--- src/rtl/hilo_muldiv_unit_pkg.sv ---
// Shared function codes and FSM encoding for the HI/LO mul/div unit and the MFHI/MFLO bypass logic.
package hilo_muldiv_unit_pkg;

    localparam logic [5:0] FUNC_MFHI  = 6'b010000;
    localparam logic [5:0] FUNC_MTHI  = 6'b010001;
    localparam logic [5:0] FUNC_MFLO  = 6'b010010;
    localparam logic [5:0] FUNC_MTLO  = 6'b010011;
    localparam logic [5:0] FUNC_MULT  = 6'b011000;
    localparam logic [5:0] FUNC_MULTU = 6'b011001;
    localparam logic [5:0] FUNC_DIV   = 6'b011010;
    localparam logic [5:0] FUNC_DIVU  = 6'b011011;

    typedef enum logic [1:0] {
        ST_IDLE = 2'd0,
        ST_CALC = 2'd1,
        ST_FIX  = 2'd2
    } state_e;

    function automatic logic is_mul(input logic [5:0] f);
        return (f == FUNC_MULT) || (f == FUNC_MULTU);
    endfunction

    function automatic logic is_div(input logic [5:0] f);
        return (f == FUNC_DIV) || (f == FUNC_DIVU);
    endfunction

endpackage

--- src/rtl/hilo_muldiv_unit_iter_core.sv ---
// Iterative mul/div datapath: shared 64-bit accumulator, shift-add multiply,
// restoring divide, iteration counter and final sign correction.
module muldiv_iter_core
    import hilo_muldiv_unit_pkg::*;
#(
    parameter int WIDTH = 32,
    parameter int ITER  = 32
) (
    input  logic             clk,
    input  logic             rst,
    input  logic             load,
    input  logic             step,
    input  logic [5:0]       func,
    input  logic [WIDTH-1:0] a,
    input  logic [WIDTH-1:0] b,
    output logic             last,
    output logic [WIDTH-1:0] res_hi,
    output logic [WIDTH-1:0] res_lo
);

    localparam int CNT_W = $clog2(ITER);

    logic [CNT_W-1:0]   cnt;
    logic [2*WIDTH-1:0] acc;
    logic [WIDTH-1:0]   op_b;
    logic [WIDTH-1:0]   orig_a;
    logic               div_mode;
    logic               neg_q;
    logic               neg_r;
    logic               div0;

    logic               sgn_op;
    logic [WIDTH:0]     mul_sum;
    logic [WIDTH:0]     div_trial;
    logic [WIDTH-1:0]   div_diff;
    logic               div_ge;

    function automatic logic [WIDTH-1:0] neg_w(input logic [WIDTH-1:0] v);
        return ~v + 1'b1;
    endfunction

    function automatic logic [2*WIDTH-1:0] neg_2w(input logic [2*WIDTH-1:0] v);
        return ~v + 1'b1;
    endfunction

    function automatic logic [WIDTH-1:0] mag(input logic signed [WIDTH-1:0] v, input logic sgn);
        return (sgn && v[WIDTH-1]) ? neg_w(v) : v;
    endfunction

    assign sgn_op = (func == FUNC_MULT) || (func == FUNC_DIV);
    assign last   = (cnt == CNT_W'(ITER - 1));

    // Multiply: multiplier sits in acc low half and is consumed LSB first.
    assign mul_sum   = {1'b0, acc[2*WIDTH-1:WIDTH]} + {1'b0, (acc[0] ? op_b : '0)};
    // Divide: acc = {remainder, dividend/quotient}, dividend bits shift out the top.
    assign div_trial = {acc[2*WIDTH-1:WIDTH], acc[WIDTH-1]};
    assign div_ge    = (div_trial >= {1'b0, op_b});
    assign div_diff  = div_trial[WIDTH-1:0] - op_b;

    always_ff @(posedge clk or posedge rst) begin
        if (rst) begin
            cnt <= '0;
        end else if (load) begin
            cnt <= '0;
        end else if (step) begin
            cnt <= cnt + 1'b1;
        end
    end

    always_ff @(posedge clk) begin
        if (load) begin
            div_mode <= is_div(func);
            neg_q    <= sgn_op && (a[WIDTH-1] ^ b[WIDTH-1]);
            neg_r    <= sgn_op && a[WIDTH-1];
            div0     <= (b == '0);
            orig_a   <= a;
            acc      <= is_div(func) ? {{WIDTH{1'b0}}, mag(a, sgn_op)} : {{WIDTH{1'b0}}, mag(b, sgn_op)};
            op_b     <= is_div(func) ? mag(b, sgn_op) : mag(a, sgn_op);
        end else if (step) begin
            if (div_mode) begin
                acc <= div_ge ? {div_diff, acc[WIDTH-2:0], 1'b1}
                              : {div_trial[WIDTH-1:0], acc[WIDTH-2:0], 1'b0};
            end else begin
                acc <= {mul_sum, acc[WIDTH-1:1]};
            end
        end
    end

    // Sign fix: 0x80000000 / -1 wraps back to 0x80000000 through the negation.
    always_comb begin
        res_hi = acc[2*WIDTH-1:WIDTH];
        res_lo = acc[WIDTH-1:0];
        if (!div_mode) begin
            {res_hi, res_lo} = neg_q ? neg_2w(acc) : acc;
        end else if (div0) begin
            res_hi = orig_a;
            res_lo = '1;
        end else begin
            res_hi = neg_r ? neg_w(acc[2*WIDTH-1:WIDTH]) : acc[2*WIDTH-1:WIDTH];
            res_lo = neg_q ? neg_w(acc[WIDTH-1:0]) : acc[WIDTH-1:0];
        end
    end

endmodule

--- src/rtl/hilo_muldiv_unit.sv ---
// HI/LO register owner: FSM, MTHI/MTLO writes, flush handling around muldiv_iter_core.
// Optional HILO_FAST_MUL_EN: single-cycle combinational MULT/MULTU written at the start edge.
module hilo_muldiv_unit
    import hilo_muldiv_unit_pkg::*;
#(
    parameter int WIDTH = 32,
    parameter int ITER  = 32
) (
    input  logic             clk,
    input  logic             rst,
    input  logic             start,
    input  logic [5:0]       func_ex,
    input  logic [WIDTH-1:0] rs_val,
    input  logic [WIDTH-1:0] rt_val,
    input  logic             flush,
    output logic             busy,
    output logic             done,
    output logic [WIDTH-1:0] hi_q,
    output logic [WIDTH-1:0] lo_q
);

    state_e           state, state_nxt;
    logic             accept;
    logic             iter_op;
    logic             core_last;
    logic [WIDTH-1:0] core_hi;
    logic [WIDTH-1:0] core_lo;

`ifdef HILO_FAST_MUL_EN
    logic signed [2*WIDTH-1:0] mul_a, mul_b, mul_p;
    logic                      mul_sx;

    always_comb begin
        mul_sx = (func_ex == FUNC_MULT);
        mul_a  = {{WIDTH{mul_sx & rs_val[WIDTH-1]}}, rs_val};
        mul_b  = {{WIDTH{mul_sx & rt_val[WIDTH-1]}}, rt_val};
        mul_p  = mul_a * mul_b;
    end

    assign iter_op = is_div(func_ex);
`else
    assign iter_op = is_div(func_ex) || is_mul(func_ex);
`endif

    assign accept = (state == ST_IDLE) && start && !flush;
    assign busy   = (state != ST_IDLE);

    always_ff @(posedge clk or posedge rst) begin
        if (rst) begin
            state <= ST_IDLE;
        end else begin
            state <= state_nxt;
        end
    end

    always_comb begin
        state_nxt = state;
        case (state)
            ST_IDLE: if (accept && iter_op) state_nxt = ST_CALC;
            ST_CALC: begin
                if (flush)          state_nxt = ST_IDLE;
                else if (core_last) state_nxt = ST_FIX;
            end
            ST_FIX:  state_nxt = ST_IDLE;
            default: state_nxt = ST_IDLE;
        endcase
    end

    muldiv_iter_core #(
        .WIDTH (WIDTH),
        .ITER  (ITER)
    ) u_core (
        .clk    (clk),
        .rst    (rst),
        .load   (accept && iter_op),
        .step   (state == ST_CALC),
        .func   (func_ex),
        .a      (rs_val),
        .b      (rt_val),
        .last   (core_last),
        .res_hi (core_hi),
        .res_lo (core_lo)
    );

    // A flush in FIX drops the result: HI/LO keep their pre-operation values.
    always_ff @(posedge clk or posedge rst) begin
        if (rst) begin
            hi_q <= '0;
            lo_q <= '0;
            done <= 1'b0;
        end else begin
            done <= 1'b0;
            if (state == ST_FIX && !flush) begin
                hi_q <= core_hi;
                lo_q <= core_lo;
                done <= 1'b1;
            end else if (accept) begin
                if (func_ex == FUNC_MTHI) begin
                    hi_q <= rs_val;
                end else if (func_ex == FUNC_MTLO) begin
                    lo_q <= rs_val;
                end
`ifdef HILO_FAST_MUL_EN
                else if (is_mul(func_ex)) begin
                    {hi_q, lo_q} <= mul_p;
                    done         <= 1'b1;
                end
`endif
            end
        end
    end

endmodule

--- config.mk ---
export PLATFORM = asap7
export DESIGN_NAME = hilo_muldiv_unit
export DESIGN_NICKNAME = d
export VERILOG_FILES = /design/src/rtl/hilo_muldiv_unit_pkg.sv /design/src/rtl/hilo_muldiv_unit_iter_core.sv /design/src/rtl/hilo_muldiv_unit.sv
export SDC_FILE = /design/constraint.sdc
export NUM_CORES = 1
export LEC_CHECK = 0
export ABC_AREA = 1
export BUFFER_PORTS_ARGS = -buffer_cell BUFx2_ASAP7_75t_R
export CORE_ASPECT_RATIO = 0.6
export CORE_MARGIN = 1
export CORE_UTILIZATION = 45
export CORNER = WC
export DETAILED_ROUTE_END_ITERATION = 8
export PLACE_DENSITY_LB_ADDON = 0.2
export SETUP_SLACK_MARGIN = 10.0
export SLEW_MARGIN = 5
export SYNTH_ARGS = -nofsm -noshare
export SYNTH_HDL_FRONTEND = slang
export SYNTH_SLANG_ARGS = --single-unit
--- constraint.sdc ---
# times in ps, capacitances in fF
create_clock -name clk -period 860 [get_ports clk]
set_clock_uncertainty 10 [all_clocks]
set_input_delay 129 -clock clk [delete_from_list [all_inputs] [get_ports clk]]
set_output_delay 129 -clock clk [all_outputs]
set_load 1 [all_outputs]
==> results of run 1 <==
[worst max-delay path by stage]
stage	to	slack, ps	depth (start not counted)
after floorplan	u_core.acc[57]	210	14
after global placement	u_core.acc[58]	155	13
after detailed placement	u_core.acc[58]	141	13
after CTS	u_core.acc[54]	138	14
after global routing	u_core.acc[54]	106	14
final	u_core.acc[54]	121	14
[metrics by stage]
step / utilization (%) / hold slack [ps]
4_1_cts: 47.3 / 41.9
5_1_grt: 47.3 / 38.9
3_3_place_gp: 46.7 / 72.1
6_report: 47.3 / 41.7
2_1_floorplan: - / 69.1
3_5_place_dp: 46.7 / 73.5
[per-layer routing]
layer	share of wire (%)	vias up	global-route usage [%]
M7	0	-	0
M6	0.25	0	0.227
M5	1.2	26	0.936
M4	24	268	14.5
M3	36	3114	24.2
M2	38	16233	40.7
M1	-	10373	-
[layout make-up]
type                    count  area [µm²]
multi-input cells        2300         244
tie cells                  72        3.15
inverters                 442        19.6
clock buffers              19        4.72
flip-flops and latches    204        65.9
well taps                 198        5.77
fillers                  4033         400
clock inverters             3       0.350
repair buffers            218        16.5
[state kept, by name, indices dropped and copies added, names as in the netlist]
name and cells:
u_core.op_b 32, hi_q 32, u_core.div_mode 1, u_core.neg_q 1, u_core.acc 64, u_core.cnt 5, u_core.neg_r 1, u_core.div0 1
u_core.orig_a 32, lo_q 32, done 1, state 2
[cells by family after synthesis]
logic type / synth area share, %
XOR/XNOR: 8.76
AO/OA/AOI/OAI: 32.0
other: 0.0127
adder cells (fa/ha/maj): 0.233
AND/OR/NAND/NOR: 29.9
buffers and inverters: 9.99
flip-flops: 19.1
[cell usage in the layout, fill, tap and decap left out, drive strengths merged, types with 3 or more instances in the layout]
cell type	n
AND2	129
AND3	135
AND4	17
AO21	245
AO221	31
AOI21	235
AOI211	17
AOI22	23
BUF	237
DFFASRHQN	72
DFFHQN	132
INV	445
MAJ	3
NAND2	359
NAND3	34
NOR2	362
NOR3	15
OA21	130
OA211	15
OA22	28
OAI21	247
OAI22	14
OR2	14
OR3	47
OR4	3
TIEHI	72
XNOR2	32
XOR2	156
[report_power, final]
| group | total, mW | internal [mW] | leakage [nW] | switching, mW |
|---|---|---|---|---|
| registers | 0.431 | 0.308 | 588 | 0.122 |
| logic | 1.43 | 0.564 | 3270 | 0.863 |
| clock network | 0.180 | 0.0918 | 107 | 0.0882 |
| total | 2.04 | 0.964 | 3970 | 1.07 |
[critical path, cell delays in order, from the launching register on]
cell and delay (ps):
DFFHQNx1 151, INVx1 93, NOR2x1 37, FAx1 36, INVx1 41, NOR3x1 51, OAI21x1 62, NOR2x1 35
OAI21x1 31, NAND2x1 24, XNOR2x2 49, NOR2x1 18, NOR2x1 24, OAI21x1 18, NAND2x1 25
==> flow_metrics.env, run 1 <==
export IMPL_cp_startpoint="u_core.acc[31]"
export IMPL_ys_top_cells_by_count="INVx1, NOR2x1, NAND2x1, OAI21x1, AO21x1"
export IMPL_finalSetupTns_ps=0
export IMPL_ys_types=41
export IMPL_cts_resized=0
export IMPL_async_flop_share_pct=35.3
export IMPL_yosys_area_top_type="DFFHQNx1"
export IMPL_synth_top_cell_area_share_pct=11.2
export IMPL_required_ps=946
export IMPL_synth_area_leaders="DFFHQNx1, NOR2x1, NAND2x1"
export IMPL_first_global_vias=24883
export IMPL_status="finished, final reports clean"
export IMPL_leakage_nw=3970
export IMPL_clk_pin_slew_ps=25
export IMPL_avgSynthCellArea_um2=0.110
export IMPL_dr_wl_m4_um=3010
export IMPL_dieHeight_um=23.4
export IMPL_num_vias=30014
export IMPL_hpwlAfterDp_um=10300
export IMPL_r2r_setup_slack_ps=121
export IMPL_wl_m3_um=4510
export IMPL_r2r_cells=14
export IMPL_slew_viol_final=0
export IMPL_wire_per_inst_um=3.58
export IMPL_ant_nets=0
export IMPL_max_slew_margin_pct=13.8
export IMPL_core_um2=760
export IMPL_portBuffers=139
export IMPL_setup_violations=0
export IMPL_worst_setup_path_start_kind="register"
export IMPL_htree_levels=1
export IMPL_hold_buffers=0
export IMPL_grt_usage_pct=16.1
export IMPL_period_share_pct=85.9
export IMPL_drc_errors=0
export IMPL_dp_cells=3434
export IMPL_stdcell_area_um2=360
export IMPL_synth_main_ff_cell="DFFHQNx1"
export IMPL_reg2reg_from="u_core.acc[31]"
export IMPL_drive_above_1_share_pct=24.1
export IMPL_overflow=0
export IMPL_first_iter_violations=638
export IMPL_root_buffer="BUFx8"
export IMPL_r2r_end="u_core.acc[54]"
export IMPL_yosys_cell_count_top_type="INVx1"
export IMPL_crit_fanout=11
export IMPL_hold_path_class="in2async"
export IMPL_grt_pass1_wl_um=17000
export IMPL_grt_max_degree=70
export IMPL_initial_core_util_pct=45.3
export IMPL_final_nets=3327
export IMPL_place_ws_ps=141
export IMPL_ys_seq_area_share_pct=19.1
export IMPL_end_kind="register"
export IMPL_areaGrowthSynthToFinish_pct=4.58
export IMPL_hold_viol=0
export IMPL_die_area_um2=883
export IMPL_rsz0062_at_grt="false"
export IMPL_synth_area_um2=344
export IMPL_routedLengthm2_um=4660
export IMPL_synthCells=3132
export IMPL_clk_latency_ps=127
export IMPL_crit_type="reg2reg"
export IMPL_cp_data_arrival_time_ps=825
export IMPL_antenna_cells=0
export IMPL_drv_cap=0
export IMPL_dpl_cell_area_um2=355
export IMPL_clock_sinks=204
export IMPL_p_total_mw=2.04
export IMPL_fmax_mhz=1350
export IMPL_rows=79
export IMPL_gp_congestion=0.681
export IMPL_fin_ws_ps=121
export IMPL_powerDensity_nw_per_um2=5670
export IMPL_synth_seq_cells=204
export IMPL_min_period_ps=739
export IMPL_instances_no_fill=3456
export IMPL_vias_per_cell=8.68
export IMPL_die_w_um=37.7
export IMPL_ir_drop_mv=2.54
export IMPL_numCtsBuffers=13
export IMPL_clk_path_buf_depth=3
export IMPL_ios=140
export IMPL_drtPass1Iterations=4
export IMPL_drt_total_wl_um=12400
export IMPL_worst_pin_slew_ps=276
export IMPL_postCtsSetupBuffers=0
export IMPL_ys_warn_count=1
export IMPL_cts_tree="built"
Power figures use the tool's default switching activity.
==> run 2, diff against run 1 <==
CORE_MARGIN = unset   (was 1)
SYNTH_HIERARCHICAL = 1   (was unset)
SYNTH_MINIMUM_KEEP_SIZE = 0   (was unset)
==> flow_metrics.env, run 2 <==
export IMPL_status="finished, final reports clean"
export IMPL_num_vias=30154
export IMPL_largest_reg_flops=64
export IMPL_finalSetupTns_ps=0
export IMPL_p_total_mw=2.04
export IMPL_ios=140
export IMPL_portBuffers=139
export IMPL_min_period_ps=764
export IMPL_async_flop_share_pct=35.3
export IMPL_clock_sinks=204
export IMPL_routedLengthm2_um=5150
export IMPL_final_nets=3495
export IMPL_dr_wl_m4_um=2270
export IMPL_grt_pass1_wl_um=16500
export IMPL_final_common_cell="INVx1"
export IMPL_cp_data_arrival_time_ps=850
export IMPL_slowest_stage="DFFHQNx3"
export IMPL_yosys_area_top_type="OAI21x1"
export IMPL_leakage_nw=4200
export IMPL_synth_area_um2=373
export IMPL_crit_type="reg2reg"
export IMPL_ys_top_cells_by_count="INVx1, NAND2x1, OAI21x1, NOR2x1, AO21x1"
export IMPL_period_share_pct=88.9
export IMPL_wl_m3_um=4210
export IMPL_drive_above_1_share_pct=21.0
export IMPL_crit_family="simple AND/OR/NAND/NOR gates"
export IMPL_htree_levels=1
export IMPL_end_kind="register"
export IMPL_slew_viol_final=0
export IMPL_avgSynthCellArea_um2=0.112
export IMPL_yosys_cell_count_top_type="INVx1"
export IMPL_drtPass1Iterations=5
export IMPL_core_um2=821
export IMPL_setup_violations=0
export IMPL_synthCells=3325
export IMPL_powerDensity_nw_per_um2=5310
export IMPL_largest_register="u_core/acc"
export IMPL_crit_fanout=43
export IMPL_r2r_setup_slack_ps=96
export IMPL_grt_max_degree=62
export IMPL_die_w_um=39.1
export IMPL_synth_seq_cells=204
export IMPL_cts_tree="built"
export IMPL_clk_path_buf_depth=3
export IMPL_gp_congestion=0.687
export IMPL_required_ps=946
export IMPL_final_cell_mix="INVx1, NAND2x1, OAI21x1, NOR2x1, AO21x1"
export IMPL_cp_cell_sequence="BUFx5, NOR2x1, XOR2x2, INVx1, NOR2x1, NAND2x1, NOR2x2, NAND2x1, INVx2, OAI21x1, NAND3x1, AOI21x1, AOI21x1, OAI21x1"
export IMPL_antenna_cells=0
export IMPL_hold_buffers=0
export IMPL_worst_setup_path_start_kind="register"
export IMPL_max_slew_margin_pct=14.8
export IMPL_areaGrowthSynthToFinish_pct=3.13
export IMPL_numCtsBuffers=14
export IMPL_drc_errors=0
export IMPL_fmax_mhz=1310
export IMPL_first_iter_violations=610
export IMPL_ys_types=47
export IMPL_worst_pin_slew_ps=273
export IMPL_drt_total_wl_um=11900
export IMPL_postCtsSetupBuffers=0
export IMPL_ys_seq_area_share_pct=17.7
export IMPL_synth_main_ff_cell="DFFHQNx1"
export IMPL_initial_core_util_pct=45.4
export IMPL_dieHeight_um=24.3
export IMPL_rows=82
export IMPL_root_buffer="BUFx8"
export IMPL_ys_warn_count=33
export IMPL_drv_cap=0
export IMPL_first_global_vias=24397
export IMPL_hpwlAfterDp_um=9900
export IMPL_wire_per_inst_um=3.27
export IMPL_grt_usage_pct=14.5
export IMPL_synth_area_leaders="OAI21x1, DFFHQNx1, NAND2x1"
export IMPL_slowest_delay_ps=107
export IMPL_ir_drop_mv=3.31
export IMPL_vias_per_cell=8.30
export IMPL_overflow=0
export IMPL_synth_top_cell_area_share_pct=11.8
export IMPL_cts_resized=0
export IMPL_clk_pin_slew_ps=26
export IMPL_rsz0062_at_grt="false"
export IMPL_critPathBufInv=3
export IMPL_hold_viol=0
export IMPL_die_area_um2=951
export IMPL_hold_path_class="in2async"
export IMPL_ant_nets=0
export IMPL_clk_latency_ps=124
## run 2: logic make-up after synthesis
| family | Yosys count | share of synthesized area [%] |
|---|---|---|
| simple gates | 1237 | 33.2 |
| xor+xnor | 196 | 8.45 |
| fa+ha+maj | 4 | 0.180 |
| buf+inv | 687 | 11.0 |
| other cells | 2 | 0.0235 |
| compound gates | 995 | 29.5 |
| flops | 204 | 17.7 |
## run 2: final cells by class
type	instances	area [µm²]
clock buffers	19	4.75
clock inverters	5	0.656
fillers	4480	437
inverters	488	21.9
multi-input cells	2432	266
flip-flops and latches	204	65.9
well taps	206	6.01
tie cells	72	3.15
repair buffers	207	16.0
## run 2: metrics by stage
step	hold slack [ps]	worst slack [ps]	util (%)	cells	cell area, µm²
finish	16.0	95.8	46.8	3633	384
global route	10.8	83.1	46.8	3633	384
CTS	11.1	123	46.8	3633	384
detailed placement	76.8	126	46.1	3609	379
global placement	75.3	131	46.1	3609	379
floorplan	76.8	224	-	3395	376
## run 2: power breakdown
part           total, mW  internal [mW]  switching (mW)
sequential         0.401          0.288           0.112
clock              0.184         0.0918          0.0923
combinational       1.46          0.590           0.863
## run 2: final timing paths
kind                                start                 to  depth (start not counted)
setup reg to reg            u_core/acc[0]     u_core/acc[61]                         14
min in group clk               rs_val[19]  u_core/orig_a[19]                          2
setup / recovery            u_core/acc[0]     u_core/acc[61]                         14
hold / removal                        rst      u_core/cnt[4]                          2
max in group asynchronous             rst           hi_q[30]                          3
hold reg to reg            u_core/acc[39]     u_core/acc[39]                          1
## run 2: metal layers
metal | share of wire [%] | global-route usage (%) | vias up
M1 | - | - | 10854
M2 | 43 | 40.9 | 16522
M3 | 35 | 20.9 | 2545
M4 | 19 | 9.00 | 208
M5 | 1.5 | 1.10 | 25
M6 | 0.44 | 0.526 | 0
M7 | 0 | 0 | -
==> run 3, diff against run 2 <==
ABC_AREA = unset   (was 1)
clock period = 684 ps   (was 860 ps; I/O delays follow)
==> flow_metrics.env, run 3 <==
export IMPL_status="finished, violations left"
export IMPL_violations="negative setup slack"
export IMPL_fin_ws_ps=-70.5
export IMPL_ys_top_cells_by_count="AO21x1, XNOR2x2, BUFx2, AND2x2, INVx1"
export IMPL_routedLengthm2_um=3670
export IMPL_die_area_um2=748
export IMPL_synth_area_leaders="DFFHQNx1, XNOR2x2, DFFASRHQNx1"
export IMPL_drt_total_wl_um=8920
export IMPL_final_util_pct=52.9
export IMPL_rows=72
export IMPL_largest_register="u_core/acc"
export IMPL_num_vias=25501
export IMPL_gp_congestion=0.632
export IMPL_hold_path_class="in2async"
export IMPL_ant_nets=0
export IMPL_worst_setup_path_start_kind="register"
export IMPL_rsz0062_at_grt="true"
export IMPL_initial_core_util_pct=45.4
export IMPL_areaGrowthSynthToFinish_pct=16.5
export IMPL_antenna_cells=0
export IMPL_crit_family="compound AO/OA/AOI/OAI gates"
export IMPL_fmax_mhz=1330
export IMPL_drc_errors=0
export IMPL_setup_violations=61
export IMPL_wire_per_inst_um=2.99
export IMPL_cp_data_arrival_time_ps=831
export IMPL_hpwlAfterDp_um=6960
export IMPL_wl_m3_um=3780
export IMPL_clk_pin_slew_ps=25
export IMPL_yosys_area_top_type="DFFHQNx1"
export IMPL_required_ps=760
export IMPL_dieHeight_um=21.6
export IMPL_final_cell_mix="BUFx2, AO21x1, XNOR2x2, INVx1, AND2x2"
export IMPL_r2r_setup_slack_ps=-70
export IMPL_leakage_nw=4310
export IMPL_clk_path_buf_depth=3
export IMPL_worst_hold_slack_ps=17.8
export IMPL_reg2reg_from="u_core/acc[0]"
export IMPL_drtPass1Iterations=4
export IMPL_worst_pin_slew_ps=266
export IMPL_max_slew_margin_pct=17.0
export IMPL_dp_cells=2899
export IMPL_clock_sinks=204
export IMPL_instances_no_fill=2985
export IMPL_grt_pass1_wl_um=12900
export IMPL_r2r_end="u_core/acc[53]"
export IMPL_synth_main_ff_cell="DFFHQNx1"
export IMPL_crit_fanout=4
export IMPL_numCtsBuffers=13
export IMPL_final_nets=2874
export IMPL_cp_cell_sequence="BUFx6f, OR3x1, FAx1, INVx1, OA21x2, OA21x2, OA211x2, OR3x1, AND2x2, AOI21x1, XNOR2x2, AND2x2, AO21x1, OAI22x1"
export IMPL_first_iter_violations=598
export IMPL_hold_viol=0
export IMPL_yosys_cell_count_top_type="AO21x1"
export IMPL_die_w_um=34.6
export IMPL_ios=140
export IMPL_cp_startpoint="u_core/acc[0]"
export IMPL_r2r_cells=14
export IMPL_overflow=0
export IMPL_ys_seq_area_share_pct=22.9
export IMPL_critPathBufInv=2
export IMPL_first_global_vias=21716
export IMPL_slowest_delay_ps=110
export IMPL_ir_drop_mv=3.75
export IMPL_avgSynthCellArea_um2=0.122
export IMPL_drive_above_1_share_pct=49.8
export IMPL_final_common_cell="BUFx2"
export IMPL_portBuffers=139
export IMPL_vias_per_cell=8.54
export IMPL_cts_tree="built"
export IMPL_dr_wl_m4_um=1300
export IMPL_crit_type="reg2reg"
export IMPL_synth_seq_cells=204
export IMPL_core_um2=634
export IMPL_synthCells=2365
export IMPL_end_kind="register"
export IMPL_stdcell_area_um2=335
export IMPL_root_buffer="BUFx8"
export IMPL_ys_warn_count=33
export IMPL_cp_endpoint="u_core/acc[53]"
export IMPL_cp_num_cells=14
export IMPL_synth_top_cell_area_share_pct=13.4
export IMPL_grt_usage_pct=13.9
export IMPL_largest_reg_flops=64
export IMPL_drv_cap=0
export IMPL_period_share_pct=110
export IMPL_async_flop_share_pct=35.3
export IMPL_min_period_ps=754
export IMPL_powerDensity_nw_per_um2=7030
export IMPL_clk_latency_ps=121
export IMPL_slew_viol_final=0
export IMPL_synth_area_um2=288
export IMPL_dpl_cell_area_um2=319
export IMPL_p_total_mw=2.36
export IMPL_ys_types=44
export IMPL_slowest_stage="DFFHQNx3"
export IMPL_htree_levels=1
export IMPL_grt_max_degree=64
==> run 3: cell count changes after synthesis, moves of 44 or more <==
| cell | before | now |
|---|---|---|
| AND2x2 | 127 | 183 |
| AOI21x1 | 187 | 73 |
| BUFx2 | 114 | 195 |
| INVx1 | 467 | 176 |
| NAND2x1 | 407 | 109 |
| NAND3x1 | 134 | 4 |
| NOR2x1 | 340 | 108 |
| OA211x2 | 5 | 85 |
| OA222x2 | 0 | 44 |
| OAI21x1 | 378 | 46 |
| OR2x2 | 4 | 51 |
| XNOR2x2 | 42 | 219 |
| XOR2x2 | 150 | 65 |
==> run 3: worst min-delay path by stage <==
stage | startpoint | end | slack (ps) | cells past startpoint
floorplan | hi_q[17] | hi_q[17] | 71 | 1
global placement | hi_q[1] | hi_q[1] | 74 | 1
detailed placement | hi_q[25] | hi_q[25] | 75 | 1
CTS | rst | u_core/cnt[4] | 14 | 3
global route | rst | u_core/cnt[3] | 14 | 3
finish | rst | u_core/cnt[2] | 18 | 3
==> run 3: kinds of logic after synthesis <==
kind of cell / count (synthesis) / synth area share [%]
other: 2 / 0.0304
AO/OA/AOI/OAI: 759 / 29.6
buffers and inverters: 383 / 8.14
adder cells (fa/ha/maj): 33 / 1.56
XOR/XNOR: 284 / 15.8
AND/OR/NAND/NOR: 700 / 22.0
flip-flops: 204 / 22.9
==> run 3: final cells by class <==
type                    count  area, µm²
repair buffers            553       46.3
clock inverters             2      0.146
flip-flops and latches    204       65.9
tie cells                  72       3.15
well taps                 181       5.28
multi-input cells        1776        202
inverters                 178       7.98
clock buffers              19       4.75
fillers                  3371        299
==> run 3: power breakdown <==
group | total (mW) | switching (mW) | leakage (nW) | internal (mW)
Combinational | 1.68 | 0.739 | 3630 | 0.940
Sequential | 0.454 | 0.0716 | 577 | 0.382
Clock | 0.219 | 0.105 | 103 | 0.114
==> run 3: worst min-delay path: cells and delay by family <==
family,cells,cell delay (ps)
buf+inv,3,86
==> run 3: routing by layer <==
metal / global-route usage (%) / share of wire (%)
M5: 1.68 / 1.8
M3: 24.6 / 42
M4: 4.30 / 15
M7: 0 / 0
M6: 0 / 0
M2: 37.5 / 41
==> run 3: what timing repair did <==
item | 4_1_cts | 5_1_grt
hold buffers | 1 | 0
setup buffers | 40 | 23
setup endpoints to repair | 64 | 73
endpoints found under the hold margin | 6 | 0
pin swaps | 70 | 72
resized for setup | 109 | 51
gates cloned | 5 | 0
==> run 3: per-stage QoR <==
step	setup WS, ps	TNS [ps]
after floorplan	-137	-3155
final	-70.5	-2473
after detailed placement	-119	-4085
after CTS	-68.0	-1720
after global routing	-77.3	-3094
after global placement	-115	-3849
